$ cat config.mk
export PLATFORM = asap7
export DESIGN_NAME = vram_host_arbiter
export DESIGN_NICKNAME = d
export VERILOG_FILES = /design/src/rtl/vram_host_arbiter.sv
export SDC_FILE = /design/constraint.sdc
export NUM_CORES = 1
export LEC_CHECK = 0
export BUFFER_PORTS_ARGS = -buffer_cell BUFx4_ASAP7_75t_R
export CAP_MARGIN = 5
export CELL_PAD_IN_SITES_DETAIL_PLACEMENT = 0
export CELL_PAD_IN_SITES_GLOBAL_PLACEMENT = 1
export CORE_MARGIN = 2
export CORE_UTILIZATION = 40
export CORNER = BC
export CTS_BUF_LIST = BUFx2_ASAP7_75t_R
export DETAILED_ROUTE_END_ITERATION = 12
export HOLD_SLACK_MARGIN = 6.0
export PLACE_DENSITY_LB_ADDON = 0.15
export RECOVER_POWER = 25
export SLEW_MARGIN = 0
export SYNTH_ARGS = -nofsm -noshare
export SYNTH_HDL_FRONTEND = slang
export SYNTH_SLANG_ARGS = --single-unit
$ cat constraint.sdc
# times in ps, capacitances in fF
create_clock -name clk -period 231 [get_ports clk]
set_input_delay 46.2 -clock clk [delete_from_list [all_inputs] [get_ports clk]]
set_output_delay 46.2 -clock clk [all_outputs]
set_load 2 [all_outputs]
$ cat src/rtl/vram_host_arbiter.sv
// Shares one single-port, registered-read VRAM between the display readout path
// (never preempted) and an asynchronous host bus with one posted write and one pending read.
module vram_host_arbiter #(
  parameter int unsigned ADDR_W      = 13,
  parameter int unsigned DATA_W      = 8,
  parameter int unsigned SYNC_STAGES = 2
) (
  input  logic              clk,
  input  logic              rst,
  input  logic [ADDR_W-1:0] hostAddr,
  input  logic [DATA_W-1:0] hostDataIn,
  input  logic              nHostWr,
  input  logic              nHostRd,
  output logic [DATA_W-1:0] hostDataOut,
  output logic              hostDataOe,
  output logic              hostBusy,
  output logic              wrDropped,
  input  logic              dispReq,
  input  logic [ADDR_W-1:0] dispAddr,
  output logic [DATA_W-1:0] dispData,
  output logic              dispValid,
  output logic [ADDR_W-1:0] vramAddr,
  output logic [DATA_W-1:0] vramWrData,
  output logic              vramWr,
  input  logic [DATA_W-1:0] vramRdData
);

  typedef enum logic [1:0] {GNT_IDLE, GNT_DISP, GNT_HWR, GNT_HRD} grant_e;

  grant_e                 grant_q, grant_d;
  logic [SYNC_STAGES-1:0] wr_sync_q, rd_sync_q;
  logic                   wr_hist_q, rd_hist_q;
  logic                   wr_synced, rd_synced, wr_edge, rd_edge;
  logic                   wr_pend_q, wr_pend_d, rd_pend_q, rd_pend_d;
  logic [ADDR_W-1:0]      wr_addr_q, wr_addr_d, rd_addr_q, rd_addr_d, last_addr_q;
  logic [DATA_W-1:0]      wr_data_q, wr_data_d, host_data_q, host_data_d;
  logic                   rd_done_q, rd_done_d, busy_q, busy_d, wr_dropped_q, wr_dropped_d;

  assign wr_synced = wr_sync_q[SYNC_STAGES-1];
  assign rd_synced = rd_sync_q[SYNC_STAGES-1];
  assign wr_edge   = ~wr_synced & wr_hist_q;
  assign rd_edge   = ~rd_synced & rd_hist_q;

  // State registers; strobe synchronisers idle high
  always_ff @(posedge clk or posedge rst) begin
    if (rst) begin
      wr_sync_q    <= '1;
      rd_sync_q    <= '1;
      wr_hist_q    <= 1'b1;
      rd_hist_q    <= 1'b1;
      grant_q      <= GNT_IDLE;
      wr_pend_q    <= 1'b0;
      rd_pend_q    <= 1'b0;
      wr_addr_q    <= '0;
      wr_data_q    <= '0;
      rd_addr_q    <= '0;
      last_addr_q  <= '0;
      host_data_q  <= '0;
      rd_done_q    <= 1'b0;
      busy_q       <= 1'b0;
      wr_dropped_q <= 1'b0;
    end else begin
      wr_sync_q    <= {wr_sync_q[SYNC_STAGES-2:0], nHostWr};
      rd_sync_q    <= {rd_sync_q[SYNC_STAGES-2:0], nHostRd};
      wr_hist_q    <= wr_synced;
      rd_hist_q    <= rd_synced;
      grant_q      <= grant_d;
      wr_pend_q    <= wr_pend_d;
      rd_pend_q    <= rd_pend_d;
      wr_addr_q    <= wr_addr_d;
      wr_data_q    <= wr_data_d;
      rd_addr_q    <= rd_addr_d;
      last_addr_q  <= vramAddr;
      host_data_q  <= host_data_d;
      rd_done_q    <= rd_done_d;
      busy_q       <= busy_d;
      wr_dropped_q <= wr_dropped_d;
    end
  end

  // Grant, VRAM drive and buffer next-state
  always_comb begin
    grant_d      = GNT_IDLE;
    vramAddr     = last_addr_q;
    vramWrData   = '0;
    vramWr       = 1'b0;
    wr_pend_d    = wr_pend_q;
    wr_addr_d    = wr_addr_q;
    wr_data_d    = wr_data_q;
    rd_pend_d    = rd_pend_q;
    rd_addr_d    = rd_addr_q;
    host_data_d  = host_data_q;
    rd_done_d    = rd_done_q;
    wr_dropped_d = wr_edge & wr_pend_q;

    // A read already in flight is not reissued while its data returns
    if (dispReq) begin
      grant_d = GNT_DISP;
    end else if (wr_pend_q) begin
      grant_d = GNT_HWR;
    end else if (rd_pend_q && (grant_q != GNT_HRD)) begin
      grant_d = GNT_HRD;
    end

    unique case (grant_d)
      GNT_DISP: vramAddr = dispAddr;
      GNT_HWR: begin
        vramAddr   = wr_addr_q;
        vramWrData = wr_data_q;
        vramWr     = 1'b1;
        wr_pend_d  = 1'b0;
      end
      GNT_HRD:  vramAddr = rd_addr_q;
      default:  ;
    endcase

    if (wr_edge && !wr_pend_q) begin
      wr_pend_d = 1'b1;
      wr_addr_d = hostAddr;
      wr_data_d = hostDataIn;
    end

    if (rd_synced) begin
      rd_done_d = 1'b0;
    end
    if (grant_q == GNT_HRD) begin
      host_data_d = vramRdData;
      rd_pend_d   = 1'b0;
      rd_done_d   = 1'b1;
    end

    if (rd_edge && !rd_pend_q) begin
      rd_pend_d = 1'b1;
      rd_addr_d = hostAddr;
    end

    busy_d = wr_pend_d | rd_pend_d;
  end

  assign hostDataOut = host_data_q;
  assign hostDataOe  = rd_done_q & ~rd_synced;
  assign hostBusy    = busy_q;
  assign wrDropped   = wr_dropped_q;
  assign dispValid   = (grant_q == GNT_DISP);
  assign dispData    = dispValid ? vramRdData : '0;

endmodule

==> metrics.txt, run 1 <==
run status finished with violations; failing checks setup timing; number of DRC markers in iteration 0 89; RSZ-0062 raised after global routing yes; Die Wd 14.9 µm; max-slew violation count 0; drt pass-1 iters 4; Total GRT Usage 6.35%; Routed WL 1200 µm; core box area 114 µm²; largest net degree at the start of global routing 29; CTS Buffer Depth 2; Worst Path Arrival 198 ps; number of global-route vias before repair 3341; # clock sinks 68; CP startpoint kind flip-flop; crit end category output pin; worst r2r path cells 6; Distinct cells, synth 21; CP Class flip-flop to output pin; Post-synth top flop DFFASRHQNx1; Final WS setup -13.4 ps; Std-Cell Rows 39; I/O pin count 89; actual slew at the worst max-slew pin 191 ps; Skew-Pair Late Insertion Delay 46 ps; number of diodes 0; most used cell, CP BUFx6f; Num CTS Buffers 9; synthesized area per cell 0.150 µm²; ANT nets after route 0; drt wl/cell 2.07 µm; worst-path cell chain BUFx3, BUFx6f, NOR3x1, AO21x1, AO221x2, BUFx6f; DRC 0; Leak 31.2 nW; Sw Ratio 33.5%; MaxCap Viol Count 0; share of layout cells above drive strength 1 40.2%; switching pwr 534 µW; area delta synth->final 35.7%; part of the power in combinational logic 44.3%; clock period minus worst slack 244 ps; r2r endpoint hostBusy$_DFF_PP0_; Gate Count Post-Synth 319; WP data required 185 ps; internal power 1.06 mW; worst reg2reg startpoint wr_pend_q$_DFF_PP0_; crit share post-route 106%; gr ovfl total 0; CTS Root Cell BUFx2; Stages on worst setup path 6; TritonCTS clock tree built; worst min path class input pin to flip-flop; register area share after synthesis 53.9%; Post-Syn Area 47.8 µm²; Clk network pwr share 13.6%; die area 223 µm²; area leader, netlist DFFASRHQNx1; IO buf count 88; Max Freq 4090 MHz; crit path max-delay cell type DFFASRHQNx1; Synth Warn # 1; Worst Setup SP wr_pend_q$_DFF_PP0_; Post-synth ARST share 100%; setup TNS -157 ps; Flop pwr share 42.1%; Rel. slew slack 40.2%; Seq cells post-synth 68; first-pass GRT wire length 1820 µm; top-count cell post-synth INVx1; top area cells in the synthesized netlist DFFASRHQNx1, OA21x2, OR4x1, INVx1, NOR3x1; list of most frequent post-synthesis cells INVx1, DFFASRHQNx1, OA21x2, OR4x1, BUFx2; cell family with most CP delay buffers and inverters; setup violators final 13; pre-CTS setup slack 12.7 ps; initial core utilization 41.8%; worst hold slack 13.4 ps; Setup crit end vramAddr[4]; placed cell area 61.6 µm²; CP max stage delay 46 ps; top cell type's share of synthesized area 53.9%; Final Hold Viols 0; Final #Nets 542; power per cell area 24600 mW/mm²; CP bufs+invs 3; Vert. Die Dim 14.9 µm; Max H-tree Level 3; R2R Setup Slk 67 ps; IR drop worst, VDD 11800 µV; GP Congestion 0.545; Setup Skew 4.09 ps; routed vias/inst 6.37; DP Wirelength 840 µm; crit-path max FO 7; Vias 3671; clock slew at reported path FFs 24 ps; fin area 64.9 µm²
flip-flops by register name, indices dropped and copies added (netlist names), 2 cells and up:
name / flops
wr_data_q: 8
hostDataOut: 8
wr_addr_q: 13
wr_sync_q: 2
last_addr_q: 13
rd_sync_q: 2
rd_addr_q: 13
grant_q: 2
layout make-up:
type | instances | area (µm²)
tie cells | 68 | 2.97
clock inverters | 4 | 0.248
well taps | 78 | 2.27
repair buffers | 117 | 12.3
clock buffers | 10 | 0.729
inverters | 70 | 3.12
flip-flops and latches | 68 | 25.8
multi-input cells | 160 | 17.3
fillers | 662 | 49.4
repair inverters | 1 | 0.0875
metal layers:
| layer | GRT usage (%) | wire length (µm) | vias to the layer above | share of wire, % |
|---|---|---|---|---|
| M1 | - | - | 1358 | - |
| M5 | 2.81 | 67 | 0 | 5.6 |
| M6 | 0 | 0 | 0 | 0 |
| M7 | 0 | 0 | - | 0 |
| M2 | 14.5 | 471 | 2018 | 39 |
| M4 | 3.44 | 143 | 58 | 12 |
| M3 | 10.8 | 513 | 237 | 43 |
cell families (layout without fill, tap and decap cells):
kind of cell    after synthesis  count (layout)  synth area share [%]
compound gates               72              73                  16.4
buf+inv                      93             202                  10.7
flops                        68              68                  53.9
other cells                   1              68                0.0915
simple gates                 85              87                  18.8
metrics by stage:
stage	util, %	instances	power (mW)
3_5_place_dp	53.9	547	1.33
5_1_grt	56.7	576	1.65
6_report	56.7	576	1.59
2_1_floorplan	-	386	1.12
4_1_cts	56.0	569	1.58
3_3_place_gp	53.9	547	1.33
power by group through the flow:
stage          clock network [mW]  registers [mW]  logic, mW
6_report                    0.216           0.672      0.706
5_1_grt                     0.235           0.678      0.740
4_1_cts                     0.219           0.671      0.690
3_5_place_dp                    0           0.686      0.645
3_3_place_gp                    0           0.686      0.642
2_1_floorplan                   0           0.679      0.445
repair_timing:
item / 4_1_cts / 5_1_grt
gates cloned: 2 / 2
hold buffers: 2 / 0
pin swaps: 24 / 6
setup buffers: 4 / 5
endpoints found under the setup margin: 22 / 30
endpoints found under the hold margin: 2 / 0
gates resized for setup: 31 / 16
cell usage in the layout (no fill, tap or decap):
master	netlist	layout
OR4x1	35	35
AND3x1	11	11
NOR2x2	1	1
AND4x2	1	2
TIEHIx1	1	68
BUFx2	16	14
OR2x2	4	3
AO21x1	15	15
BUFx4	0	66
INVx1	70	69
OA211x2	1	2
INVx3	0	1
INVx4	0	1
BUFx6f	4	14
BUFx4f	2	12
DFFASRHQNx1	68	68
OR3x1	8	8
OA21x2	43	43
NOR3x1	13	13
NOR2x1	8	8
OR2x6	0	2
BUFx3	1	21
INVx2	0	3
AO221x1	3	3
AO221x2	10	10
AND2x2	4	4
INVx5	0	1
worst min path at each step:
stage	startpoint	endpoint	slack (ps)	cells past startpoint
after floorplan	rd_sync_q[0]$_DFF_PP1_	rd_sync_q[1]$_DFF_PP1_	31	1
after global placement	wr_sync_q[0]$_DFF_PP1_	wr_sync_q[1]$_DFF_PP1_	31	1
after detailed placement	wr_sync_q[0]$_DFF_PP1_	wr_sync_q[1]$_DFF_PP1_	31	1
after CTS	nHostRd	rd_sync_q[0]$_DFF_PP1_	12	2
after global routing	nHostRd	rd_sync_q[0]$_DFF_PP1_	9	2
final	nHostWr	wr_sync_q[0]$_DFF_PP1_	13	2
Note: power is estimated with default switching activity, not from simulation.
==> inputs of run 2 (changes only) <==
--- a/config.mk
+++ b/config.mk
@@ -10,7 +10,7 @@
 export CELL_PAD_IN_SITES_DETAIL_PLACEMENT = 0
 export CELL_PAD_IN_SITES_GLOBAL_PLACEMENT = 1
 export CORE_MARGIN = 2
-export CORE_UTILIZATION = 40
+export CORE_UTILIZATION = 44
 export CORNER = BC
 export CTS_BUF_LIST = BUFx2_ASAP7_75t_R
 export DETAILED_ROUTE_END_ITERATION = 12
==> constraint.sdc (replaced) <==
# times in ps, capacitances in fF
create_clock -name clk -period 230 [get_ports clk]
set_input_delay 46 -clock clk [delete_from_list [all_inputs] [get_ports clk]]
set_output_delay 46 -clock clk [all_outputs]
set_load 2 [all_outputs]
==> run 2 against run 1 <==
Against the previous run: the run still ends with setup timing unresolved; clock skew fell by 0.95 ps; final cell count fell by 1.2%; via count fell by 2.4%; clock power rose by 5%; total power barely moved; cell area fell by 1.2%; clock-buffer cell count rose by 2; critical path type unchanged; wire length fell by 1.8%; die area fell by 6.7%; first-iteration DRC count rose by 37%; non-clock buffer count fell by 4; sequential share of layout area rose by 0.50 points.
==> metrics.txt, run 2 (same netlist as run 1, synthesis figures left out) <==
routed vias/inst 6.30; Max Freq 3980 MHz; CP startpoint kind flip-flop; Rel. slew slack 47.7%; worst-path cell chain BUFx3, BUFx6f, NOR3x1, AO21x1, AO221x2, BUFx6f; Final Hold Viols 0; Setup Skew 3.14 ps; WP data required 184 ps; uppermost layer routed M5; Sw Ratio 33.3%; Reg area 25.8 µm²; crit-path max FO 5; GP Congestion 0.542; Skew-Pair Late Insertion Delay 45 ps; Leak 30.3 nW; max-slew violation count 0; worst hold slack 13.2 ps; Die Wd 14.4 µm; M2 WL 449 µm; part of the power in combinational logic 43.4%; area delta synth->final 34.0%; number of global-route vias before repair 3386; biggest regs last_addr_q x13, rd_addr_q x13, wr_addr_q x13; CTS Root Cell BUFx2; drt wl/cell 2.06 µm; Vert. Die Dim 14.4 µm; CP Class flip-flop to output pin; cell family with most CP delay flip-flops; fill cell count 593; Vias 3582; internal power 1.06 mW; most frequent cells in the layout BUFx4, INVx1, DFFASRHQNx1, TIEHIx1, OA21x2; Routed WL 1170 µm; setup violators final 22; gr ovfl total 0; M4 WL 109 µm; Final WS setup -21.4 ps; worst min path class input pin to flip-flop; IO buf count 88; DP Wirelength 841 µm; crit path max-delay cell type DFFASRHQNx1; run status finished with violations; RSZ-0062 raised after global routing yes; switching pwr 530 µW; TritonCTS clock tree built; Std-Cell Rows 38; IR drop worst, VDD 7440 µV; clock period minus worst slack 251 ps; CTS Buffer Depth 2; number of DRC markers in iteration 0 122; core box area 106 µm²; clock slew at reported path FFs 24 ps; CP max stage delay 58 ps; Final #Nets 536; I/O pin count 89; Max H-tree Level 3; crit end category output pin; Worst Path Arrival 205 ps; actual slew at the worst max-slew pin 167 ps; multi-input logic area 17.1 µm²; failing checks setup timing; Total GRT Usage 6.92%; ANT nets after route 0; Clk network pwr share 14.2%; share of layout cells above drive strength 1 39.6%; number of diodes 0; die area 208 µm²; # clock sinks 68; crit share post-route 109%; initial core utilization 44.9%; largest net degree at the start of global routing 25; drt pass-1 iters 4; DRC 0; power per cell area 24900 mW/mm²; MaxCap Viol Count 0; first-pass GRT wire length 1840 µm; most used cell, CP BUFx6f; Flop pwr share 42.4%; total power 1.59 mW; M3 wire length 544 µm; Num CTS Buffers 9; most common cell after layout, fill and taps aside BUFx4; CP bufs+invs 3
## run 2: changes by cell type in the layout (fill, tap and decap cells not counted), sizes merged
cell / delta
BUF: -2
OR2: -1
INV: -2
## run 2: path summary, 6_finish.rpt
check,slack [ps],depth (start not counted),to,from
hold / removal,13,2,wr_sync_q[0]$_DFF_PP1_,nHostWr
setup / recovery,-21,6,vramAddr[3],wr_pend_q$_DFF_PP0_
hold reg to reg,30,1,rd_sync_q[1]$_DFF_PP1_,rd_sync_q[0]$_DFF_PP1_
min in group asynchronous,41,2,rd_addr_q[6]$_DFFE_PP0P_,rst
max in group asynchronous,110,3,hostDataOut[5]$_DFFE_PP0P_,rst
setup reg to reg,47,4,wr_addr_q[5]$_DFFE_PP0P_,wr_pend_q$_DFF_PP0_
## run 2: repair_timing
action                                  4_1_cts  5_1_grt
pin swaps                                    15        5
hold buffers                                  2        0
hold endpoints to repair                      2        0
gates resized for setup                      30        4
cloned                                        2        0
setup buffers                                 3        0
endpoints found under the setup margin       31       31
## run 2: cell type report
type	count	share of cell area, %
tie cells	68	4.64
clock buffers	12	1.37
flip-flops and latches	68	40.2
multi-input cells	159	26.7
repair buffers	113	18.5
inverters	70	4.87
clock inverters	3	0.296
well taps	76	3.46
## run 2: through the flow
step / instance area (µm²) / setup slack (ps) / TNS, ps / std cells / utilization (%)
finish: 64.0 / -21.4 / -306 / 569 / 60.2
detailed placement: 61.7 / 13.1 / 0 / 547 / 58.0
floorplan: 50.7 / 32.1 / 0 / 386 / -
global placement: 61.7 / 12.8 / 0 / 547 / 58.0
CTS: 64.0 / -22.4 / -333 / 569 / 60.2
global route: 64.0 / -28.8 / -460 / 569 / 60.2
## run 2: routing by layer
metal,global-route usage [%],up-vias
M7,0,-
M6,0,0
M5,3.30,0
M4,2.80,66
M3,13.0,215
M2,15.0,1955
M1,-,1346
## run 2: power by group through the flow
stage | combinational [mW] | sequential, mW | clock [mW]
floorplan | 0.447 | 0.682 | 0
global placement | 0.647 | 0.688 | 0
detailed placement | 0.650 | 0.689 | 0
CTS | 0.695 | 0.675 | 0.229
global route | 0.725 | 0.682 | 0.244
finish | 0.692 | 0.675 | 0.226
==> inputs of run 3 (changes only) <==
--- a/config.mk
+++ b/config.mk
@@ -7,10 +7,10 @@
 export LEC_CHECK = 0
 export BUFFER_PORTS_ARGS = -buffer_cell BUFx4_ASAP7_75t_R
 export CAP_MARGIN = 5
-export CELL_PAD_IN_SITES_DETAIL_PLACEMENT = 0
-export CELL_PAD_IN_SITES_GLOBAL_PLACEMENT = 1
+export CELL_PAD_IN_SITES_DETAIL_PLACEMENT = 1
+export CELL_PAD_IN_SITES_GLOBAL_PLACEMENT = 2
 export CORE_MARGIN = 2
-export CORE_UTILIZATION = 44
+export CORE_UTILIZATION = 37
 export CORNER = BC
 export CTS_BUF_LIST = BUFx2_ASAP7_75t_R
 export DETAILED_ROUTE_END_ITERATION = 12
==> run 3 against run 2 <==
Against the previous run: the flow still finishes with violations (setup timing); non-clock buffer count decreased by 2; clock power increased by 3%; sequential power about the same; global-route usage decreased by 0.34 points; flip-flop and latch count unchanged; utilization decreased by 7.9 points; combinational power increased by 2%; clock-buffer cell count increased by 2; worst setup slack improved by 4.7 ps; critical path depth decreased by 1; via count increased by 1.2%; sequential share of layout area decreased by 0.77 points.
==> metrics.txt, run 3 (same netlist as run 1, synthesis figures left out) <==
Clk network pwr share 14.4%; routed vias/inst 6.30; Worst Path Arrival 201 ps; worst min path class input pin to flip-flop; CTS Root Cell BUFx2; gr ovfl total 0; run status finished with violations; drt pass-1 iters 3; IO buf count 88; core box area 125 µm²; biggest regs last_addr_q x13, rd_addr_q x13, wr_addr_q x13; TritonCTS clock tree built; crit-path max FO 8; crit end category output pin; Setup Skew 4.59 ps; power per cell area 24800 mW/mm²; CTS Buffer Depth 2; Sw Ratio 33.2%; Final #Nets 535; RSZ-0062 raised after global routing yes; number of diodes 0; Cells after DPL 548; placed cell area 61.5 µm²; Final WS setup -16.7 ps; number of global-route vias before repair 3477; Routed WL 1250 µm; fin area 65.3 µm²; Max Freq 4050 MHz; DRC 0; largest net degree at the start of global routing 34; Total GRT Usage 6.57%; DP Wirelength 876 µm; Vert. Die Dim 15.4 µm; MaxCap Viol Count 0; most frequent cells in the layout INVx1, DFFASRHQNx1, TIEHIx1; # clock sinks 68; area delta synth->final 36.6%; Rel. slew slack 61.1%; first-pass GRT wire length 1920 µm; Vias 3625; Skew-Pair Late Insertion Delay 46 ps; WP data required 184 ps; Max H-tree Level 3; max-slew violation count 0; setup TNS -261 ps; internal power 1.08 mW; IR drop worst, VDD 11300 µV; part of the power in combinational logic 43.6%; number of DRC markers in iteration 0 64; CP startpoint kind flip-flop; switching pwr 536 µW; I/O pin count 89; Num CTS Buffers 9; initial core utilization 38.3%; Leak 31.8 nW; Die Wd 15.4 µm; hold depth 2; worst r2r path cells 5; clock period minus worst slack 247 ps; Std-Cell Rows 41; drt wl/cell 2.17 µm; setup violators final 22; GP Congestion 0.535; CP Class flip-flop to output pin; Flop pwr share 42.0%; ANT nets after route 0; clock slew at reported path FFs 21 ps; actual slew at the worst max-slew pin 125 ps; failing checks setup timing; share of layout cells above drive strength 1 41.4%; Final Hold Viols 0; crit share post-route 107%; die area 236 µm²; Layout Cells excl Fill 575
[run 3: cell types whose count changed in the layout (fill, tap and decap cells not counted), sizes merged]
cell  before  now
INV       73   72
OR2        4    5
[run 3: power groups by stage]
stage | Clock [mW] | Combinational (mW) | Sequential (mW)
2_1_floorplan | 0 | 0.447 | 0.682
3_3_place_gp | 0 | 0.648 | 0.687
3_5_place_dp | 0 | 0.651 | 0.689
4_1_cts | 0.240 | 0.701 | 0.675
5_1_grt | 0.252 | 0.741 | 0.686
6_report | 0.233 | 0.705 | 0.678
[run 3: critical path, cell delays in order (launching register included)]
cell and delay (ps):
DFFASRHQNx1 57, BUFx6f 22, NOR3x1 13, AO21x1 18, AO221x2 27, BUFx6f 14
[run 3: layout make-up]
cell class / count / area [µm²]
flip-flops and latches: 68 / 25.8
tie cells: 68 / 2.97
clock buffers: 14 / 1.02
inverters: 70 / 3.13
repair buffers: 111 / 12.1
clock inverters: 2 / 0.131
multi-input cells: 160 / 17.8
well taps: 82 / 2.39
fillers: 889 / 59.6
[run 3: per-layer routing]
metal,wire [µm],global-route usage (%),vias up
M1,-,-,1346
M2,462,13.7,2020
M3,602,13.2,200
M4,122,2.88,59
M5,64,2.38,0
M6,0,0,0
M7,0,0,-
[run 3: per-stage QoR]
step / hold WS (ps) / utilization, % / total power [mW] / setup WS [ps]
after floorplan: 30.8 / - / 1.13 / 32.1
final: 14.7 / 52.3 / 1.62 / -16.7
after detailed placement: 31.4 / 49.2 / 1.34 / 13.0
after global placement: 31.0 / 49.2 / 1.33 / 14.7
after global routing: 10.6 / 52.3 / 1.68 / -23.4
after CTS: 11.3 / 51.7 / 1.62 / -18.3
[run 3: worst paths after layout]
path                                         from                          to  slack (ps)
setup reg to reg              wr_pend_q$_DFF_PP0_          hostBusy$_DFF_PP0_          45
hold / removal                            nHostWr      wr_sync_q[0]$_DFF_PP1_          15
setup / recovery              wr_pend_q$_DFF_PP0_                 vramAddr[2]         -17
max in group asynchronous                     rst      wr_sync_q[1]$_DFF_PP1_         110
hold reg to reg            wr_sync_q[0]$_DFF_PP1_      wr_sync_q[1]$_DFF_PP1_          27
min in group asynchronous                     rst  hostDataOut[1]$_DFFE_PP0P_          24
[run 3: timing repair]
item	CTS	global route
pin swaps	7	3
endpoints found under the hold margin	2	0
gates cloned	3	0
gates resized for setup	41	23
hold buffers	2	0
endpoints found under the setup margin	31	31
setup buffers	5	1
